## src/rtl/grid_argmax.sv

```systemverilog
// Streaming arg-max / arg-min over a GRID_W x GRID_H raster region.
// Reports the extreme value and the coordinates where it first appeared.
module grid_argmax #(
  parameter int DATA_W = 24,
  parameter int GRID_W = 8,
  parameter int GRID_H = 8,
  localparam int XW = $clog2(GRID_W),
  localparam int YW = $clog2(GRID_H)
) (
  input  logic              i_clk,
  input  logic              i_rst_n,
  input  logic              i_start,
  input  logic              i_mode,
  input  logic              i_clear,
  input  logic              i_valid,
  output logic              o_ready,
  input  logic [DATA_W-1:0] i_data,
  output logic              o_valid,
  input  logic              i_ready,
  output logic [DATA_W-1:0] o_ext,
  output logic [XW-1:0]     o_x,
  output logic [YW-1:0]     o_y,
  output logic              o_busy
);

  typedef enum logic [1:0] {
    ST_IDLE = 2'd0,
    ST_ACC  = 2'd1,
    ST_DONE = 2'd2
  } state_t;

  localparam logic [XW-1:0] X_LAST = XW'(GRID_W - 1);
  localparam logic [YW-1:0] Y_LAST = YW'(GRID_H - 1);

  state_t            state_r;
  state_t            state_s;
  logic [XW-1:0]     x_r;
  logic [YW-1:0]     y_r;
  logic              mode_r;
  logic              seen_r;
  logic              valid_r;
  logic              ready_r;
  logic              busy_r;
  logic [DATA_W-1:0] ext_r;
  logic [XW-1:0]     ox_r;
  logic [YW-1:0]     oy_r;

  logic accept_s;
  logic last_s;
  logic xfer_s;
  logic better_s;
  logic update_s;

  // Next-state decode, pixel acceptance and strict compare against the running extreme
  always_comb begin
    accept_s = i_valid && ready_r;
    last_s   = accept_s && (x_r == X_LAST) && (y_r == Y_LAST);
    xfer_s   = valid_r && i_ready;
    if (mode_r) begin
      better_s = (i_data < ext_r);
    end else begin
      better_s = (i_data > ext_r);
    end
    // Strict compare keeps the earliest pixel on ties; clear suppresses the update
    update_s = accept_s && !i_clear && (!seen_r || better_s);
    state_s  = state_r;
    if (i_clear) begin
      state_s = ST_IDLE;
    end else begin
      case (state_r)
        ST_IDLE: if (i_start) state_s = ST_ACC;  else state_s = ST_IDLE;
        ST_ACC:  if (last_s)  state_s = ST_DONE; else state_s = ST_ACC;
        ST_DONE: if (xfer_s)  state_s = ST_IDLE; else state_s = ST_DONE;
        default: state_s = ST_IDLE;
      endcase
    end
  end

  // State register with handshake/status flags registered from the next state
  always_ff @(posedge i_clk or negedge i_rst_n) begin
    if (!i_rst_n) begin
      state_r <= ST_IDLE;
      valid_r <= 1'b0;
      ready_r <= 1'b0;
      busy_r  <= 1'b0;
    end else begin
      state_r <= state_s;
      valid_r <= (state_s == ST_DONE);
      ready_r <= (state_s == ST_ACC);
      busy_r  <= (state_s != ST_IDLE);
    end
  end

  // Raster coordinate counters, search mode and first-pixel flag
  always_ff @(posedge i_clk or negedge i_rst_n) begin
    if (!i_rst_n) begin
      x_r    <= '0;
      y_r    <= '0;
      mode_r <= 1'b0;
      seen_r <= 1'b0;
    end else if (i_clear) begin
      x_r    <= '0;
      y_r    <= '0;
      seen_r <= 1'b0;
    end else if ((state_r == ST_IDLE) && i_start) begin
      x_r    <= '0;
      y_r    <= '0;
      mode_r <= i_mode;
      seen_r <= 1'b0;
    end else if (accept_s) begin
      seen_r <= 1'b1;
      if (x_r == X_LAST) begin
        x_r <= '0;
        if (y_r == Y_LAST) begin
          y_r <= '0;
        end else begin
          y_r <= y_r + YW'(1);
        end
      end else begin
        x_r <= x_r + XW'(1);
      end
    end
  end

  // Running extreme doubles as the result register; only updates or reset touch it
  always_ff @(posedge i_clk or negedge i_rst_n) begin
    if (!i_rst_n) begin
      ext_r <= '0;
      ox_r  <= '0;
      oy_r  <= '0;
    end else if (update_s) begin
      ext_r <= i_data;
      ox_r  <= x_r;
      oy_r  <= y_r;
    end
  end

  assign o_ready = ready_r;
  assign o_valid = valid_r;
  assign o_busy  = busy_r;
  assign o_ext   = ext_r;
  assign o_x     = ox_r;
  assign o_y     = oy_r;

endmodule

```

## config.mk

```make
export PLATFORM = asap7
export DESIGN_NAME = grid_argmax
export DESIGN_NICKNAME = d
export VERILOG_FILES = /design/src/rtl/grid_argmax.sv
export SDC_FILE = /design/constraint.sdc
export NUM_CORES = 1
export LEC_CHECK = 0
export ABC_CLOCK_PERIOD_IN_PS = 610
export BUFFER_PORTS_ARGS = -buffer_cell BUFx3_ASAP7_75t_R
export CAP_MARGIN = 20
export CORE_UTILIZATION = 30
export CORNER = BC
export CTS_CLUSTER_DIAMETER = 40
export DETAILED_ROUTE_END_ITERATION = 6
export GPL_TIMING_DRIVEN = 0
export PLACE_DENSITY = 0.48
export SLEW_MARGIN = 40
export SYNTH_ARGS = -nofsm -noshare
export SYNTH_HDL_FRONTEND = slang
export SYNTH_SLANG_ARGS = --single-unit
```

## constraint.sdc

```tcl
# times in ps, capacitances in fF
create_clock -name i_clk -period 610 [get_ports i_clk]
set_input_delay 0 -clock i_clk [delete_from_list [all_inputs] [get_ports i_clk]]
set_output_delay 0 -clock i_clk [all_outputs]
set_load 2 [all_outputs]
```

**Word level (Yosys, flattened, before mapping)**

Index checks and enable logic that the tools add are counted.

- Output and inout port bits: 33
- Word-level logic and storage cells: 56
- Flip-flop bits (word level): 43
- Bits of input ports: 31

- Reduce and logical (&&, ||, !) cells: 16
- Add/sub/neg operators: 2
- Bitwise logic cells: 1
- Order comparisons: 2
- Equal/unequal tests: 6
- Mux-type cells: 18

Operator list:

| kind | number |
|---|---|
| $mux 3 | 9 |
| $gt 24x24->1 | 1 |
| $lt 24x24->1 | 1 |
| $logic_and 1x1->1 | 7 |
| $add 3x1->3 const B | 2 |
| $eq 3x3->1 const B | 2 |
| $mux 2 | 3 |
| $pmux 2 s3 | 1 |
| $reduce_bool 3->1 | 2 |
| $mux 1 | 5 |
| $eq 2x1->1 const B | 2 |
| $eq 2x2->1 const B | 2 |
| $reduce_and 2->1 | 2 |
| $logic_not 1->1 | 2 |
| $logic_not 2->1 | 1 |
| $reduce_bool 2->1 | 1 |
| $logic_or 1x1->1 | 1 |
| $not 1->1 | 1 |

**Logic depth before layout (Yosys ltp)**

- Depth in word-level cells: 7
- Gate-level depth with buffers: 8
- Gate-level depth less buffers: 7

**Worst setup path before layout**

OpenSTA, ideal clock, no wires.

- Path type: register -> register
- From: register ext_r[20], in the netlist o_ext[20]
- To: register ext_r[1], in the netlist o_ext[1]
- Path buffers: 1
- Clock period less this slack: 242.4 ps
- Setup time: 14.7 ps
- Data required time: 595.3 ps
- Data arrival time: 227.7 ps
- Path slack: 367.6 ps
- Cell stages (with the launch flop): 9
- Cell sequence: DFFASRHQNx1 -> XOR2x2 -> AND2x2 -> AO221x1 -> AO21x1 -> OR5x2 -> NAND3x2 -> BUFx4f -> AO21x2

- Cells in the longest elaborated chain, start to end: 4
- Elaborated cells on any way between the ends: 5
- Classes of those cells: order compare (2); mux (1); reduce/logical (2)

Ends and longest elaborated chain:

| what | RTL line | source |
|---|---|---|
| start: declaration | 44 | `logic [DATA_W-1:0] ext_r;` |
| start signal: assignment | 132 | `ext_r <= i_data;` |
| $gt 24x24->1 or $lt 24x24->1 (tied branches) | 62, 60 |  |
| $mux 1 * | 59 | `if (mode_r) begin` |
| $logic_or 1x1->1 * | 65 | `update_s = accept_s && !i_clear && (!seen_r \|\| better_s);` |
| $logic_and 1x1->1 * | 65 |  |

Every way passes the cells marked *; elsewhere a longest branch is shown, timed or not.
A chain may end at the register's enable or synchronous reset.

**Worst setup path in the final report**

- From: register ext_r[20], in the netlist o_ext[20]
- To: register ext_r[6], in the netlist o_ext[6]

Same word-level chain as after synthesis.

==> results.md <==
Route:
- The count of TritonRoute iterations in the first routing pass is 4.
- Summed over all layers, the routed wires come to 910 um.
- For this run, design rule violations remaining after detail routing come to 0.
- The DRC marker count from the first detailed-route iteration is 48.
- The routed layout has 3204 vias.
- The number of routed nets with antenna violations is 0.
- In the routed layout, each cell is associated on average with a via count of 6.103.
- After detailed routing, the average wire length per cell comes to 1.733 um.

Clock tree:
- The number of buffers between clock root and the deepest sink is 2.
- TritonCTS built the clock tree.
- The H-tree generated during clock tree synthesis spans 2 levels.
- The clock input transition at the sequential cells of the worst setup and hold paths is 21 ps.
- The number of CTS-inserted buffers is 5.
- The post-CTS setup buffer count is 0.
- The number of buffers inserted for hold repair after clock tree synthesis is 64.
- The clock reaches the later pin of the worst-skew pair after 44 ps.
- Counting every sink on the clock net gives 41.
- The count of cells resized by post-cts repair is 0.
- The root buffer cell is BUFx4_ASAP7_75t_R.

Yosys:
- After synthesis, the largest family of logic cells by area is simple AND/OR/NAND/NOR gates.
- The compound-gate portion of the synthesized area is 19.83%.
- The most used flip-flop cell after synthesis is DFFASRHQNx1_ASAP7_75t_R.
- Summing the areas of all xor and xnor instances in the mapped netlist gives 7.675% of the synthesized area.
- The number of warning messages in the yosys log is 1.
- Of the total synthesized cell area, the portion taken by AND, OR, NAND and NOR gates is 23.33%.
- Each instance of the synthesized netlist takes up on average 0.1432 sq um.
- Counting flops and latches in the post-synthesis netlist gives 41.
- Synthesis instantiated 38 different standard cells from the library.
- The synthesized-area fraction occupied by adder cells is 1.026%.
- The post-synthesis instance total is 268.
- The mapped netlist covers 38.38 sq um.
- After synthesis, the share of flip-flops with an asynchronous set or reset is 100.0%.
- Sequential cells were found to cover 40.50% of the synthesized design area.

Global routing:
- In the global route stage, overall resource usage came out at 6.439%.
- The via count of the first global-routing pass is 3082.
- The global-route wire length before repair is 1.466 mm.
- The maximum number of pins on one net before global-route repair is 42.
- The residual overflow from global routing is 0.

Power and ir drop:
- The power density normalized to cell area is 6193 nW/um^2.
- In this run the static leakage power is 0.02756 uW.
- The worst ir drop on vdd is 1991 uV.

Layout:
- The number of antenna diodes in the final layout is 0.
- Of the cells placed in the final design, the portion with a size suffix greater than 1 is 48.31%.
- The net total in the final layout is 473.
- Cells fill 43.00% of the core in the end.
- Relative to the synthesized area, the layout overhead comes to 39.32%.

STA:
- The number of max-slew violations in the final report is 0.
- The max-slew headroom at the worst pin is 56.33%.
- Setup repair after global routing left no endpoint under its margin.
- Subtracting the final worst setup slack from the clock period gives 261.0 ps.
- The final-report hold violation count was 0.
- The actual transition at the worst max-transition pin is 139.7 ps.
- After layout, the worst setup slack is 349.0 ps.
- The count of final setup violators is 0.
- For this run, the top clock speed supported by timing is 3832 MHz.
- The worst clock skew is 3.122 ps.
- Of the available clock period, the critical path in the final layout requires 42.78%.
- Summed over all failing endpoints, the final setup total negative slack is 0 ps.

Worst setup path:
- The launch point of the critical path is o_ext[20]$_DFFE_PN0P_.
- The endpoint type of the worst setup path is a register.
- The setup check on the worst reg-to-reg path leaves a slack of 349 ps.
- STA puts the critical path data arrival time at 292 ps.
- On the critical path, the stage with the largest delay is an instance of DFFASRHQNx1_ASAP7_75t_R.
- The logic depth of the worst register-to-register path is 8.
- The setup path with the least slack is of type reg -> reg.
- The worst register-to-register path begins at o_ext[20]$_DFFE_PN0P_.
- The cell family contributing the most delay on the critical path is simple AND/OR/NAND/NOR gates.
- The cell count along the critical path is 8.
- In this design, the stage delay of the slowest critical-path cell is 55 ps.
- The count of buffer and inverter cells on the critical path is 1.
- Following the worst setup path forward leads to its endpoint at o_ext[6]$_DFFE_PN0P_.
- At the worst endpoint, the required time is 641 ps.
- The endpoint identified for the worst register-to-register timing path is o_ext[6]$_DFFE_PN0P_.
- Walking the worst path, the cells encountered are XOR2x2, AND2x2, AO221x1, AO21x1, OR5x2, NAND3x2, BUFx6f, AO21x2.
- Of all nets on the critical path, the largest fanout is 10.
- The critical path startpoint category is a register.

Worst hold path:
- Along the worst hold path, the cell count comes to 5.
- The path category of the worst min-delay check is in -> reg.

Placement:
- OpenSTA, run right after detailed placement, puts the worst setup slack at 354.0 ps.
- The final RePlAce weighted congestion is 0.5144.
- The count of input and output buffers is 63.
- The wire-length estimate of the detail-placed layout is 647.4 um.

Floorplanning:
- In this run the core area contains 41 standard-cell rows.
- The number of I/O pins is 64.
- For this configuration, the core starts out at a cell density of 30.86%.
- The chip height is 13.31 um.
- The die covers 177.1 sq um.
- The width of the die is 13.31 um.
- The core box area is 124.3 sq um.

Run:
- Across the run, the number of max-cap violations was 0.

Run status:
- The flow ran to the end, and the final reports show no timing, DRC or antenna violations.
layout by cell type, fill, tap and decap left out, drive strengths merged, types with 4 or more instances in the layout:
cell / count
OR3: 5
TIEHI: 41
AND4: 32
DFFASRHQN: 41
AOI21: 9
XNOR2: 11
OR2: 5
AOI22: 4
BUF: 144
XOR2: 7
AND2: 7
NAND2: 9
NOR2: 9
INV: 43
OA21: 6
AO21: 28
AND3: 11
OR4: 4
flip-flops by register name (all words and copies together) (netlist names):
| signal | flops |
|---|---|
| x_r | 3 |
| o_busy | 1 |
| o_ready | 1 |
| state_r | 1 |
| y_r | 3 |
| mode_r | 1 |
| o_y | 3 |
| o_x | 3 |
| o_ext | 24 |
| seen_r | 1 |
cells in the mapped netlist, drive strengths merged, types with 4 or more instances:
cell type,count,area share [%]
DFFASRHQN,41,41
AOI21,9,2.7
INV,40,4.6
AOI22,4,1.5
OR3,5,1.1
AND4,32,8.5
AND2,7,1.6
AO21,28,7.3
NOR2,9,2.1
XNOR2,11,4.7
AND3,11,2.5
NAND2,9,2.1
XOR2,7,2.9
OA21,6,1.6
OR4,4,1.1
BUF,12,2.9
OR2,5,1.1
metal layers:
metal  up-vias  routed length (um)  global-route usage (%)
M2        1783                 372                   14.86
M4          42                  60                   2.014
M1        1244                   -                       -
M5           0                  42                   2.505
M3         135                 435                   12.32
M7           -                   0                       0
M6           0                   0                       0
logic make-up (layout without fill, tap and decap cells):
group / Yosys count / after routing
other: 1 / 41
adders and majority gates: 3 / 3
buffers and inverters: 52 / 187
AOI/OAI and AO/OA: 63 / 63
DFF: 41 / 41
and+or+nand+nor: 90 / 90
xor gates and xnor gates: 18 / 18
how the worst min path moves through the flow:
stage / endpoint / startpoint
after floorplan: mode_r$_DFFE_PN0P_ / i_rst_n
after global placement: mode_r$_DFFE_PN0P_ / i_mode
after detailed placement: mode_r$_DFFE_PN0P_ / i_mode
after CTS: o_ext[18]$_DFFE_PN0P_ / i_data[18]
after global routing: o_ext[17]$_DFFE_PN0P_ / i_data[17]
final: o_ext[18]$_DFFE_PN0P_ / i_data[18]
area by class of cell:
cell class	count	area [sq um]
Buffer	12	1.123
Clock buffer	5	0.5103
Clock inverter	3	0.2624
Fill cell	692	70.87
Inverter	40	1.764
Multi-Input combinational cell	174	19.90
Sequential cell	41	15.54
Tap cell	82	2.391
Tie cell	41	1.793
Timing Repair Buffer	127	10.18
tightest hold or removal path, delay by kind of cell:
family	cells	cell delay (ps)
AND/OR/NAND/NOR	1	10
AO/OA/AOI/OAI	1	14
buffers and inverters	3	36
power breakdown:
| part | switching, uW | internal (uW) | total [uW] | leakage, uW |
|---|---|---|---|---|
| clock network | 39.4 | 23.0 | 62.4 | 0.000576 |
| logic | 62.7 | 83.9 | 147 | 0.0224 |
| registers | 20.4 | 102 | 122 | 0.00459 |
stage by stage:
stage                     power [uW]  hold WS (ps)  cells  cell area (sq um)
final                          331.1         1.534    525              53.46
after floorplan                216.1        -16.90    308              40.12
after global routing           344.4        0.4591    525              53.46
after CTS                      334.7        0.1908    525              53.46
after detailed placement       262.7         14.46    453              48.03
after global placement         262.4         14.35    453              48.03
Note: power is estimated with default switching activity, not from simulation.
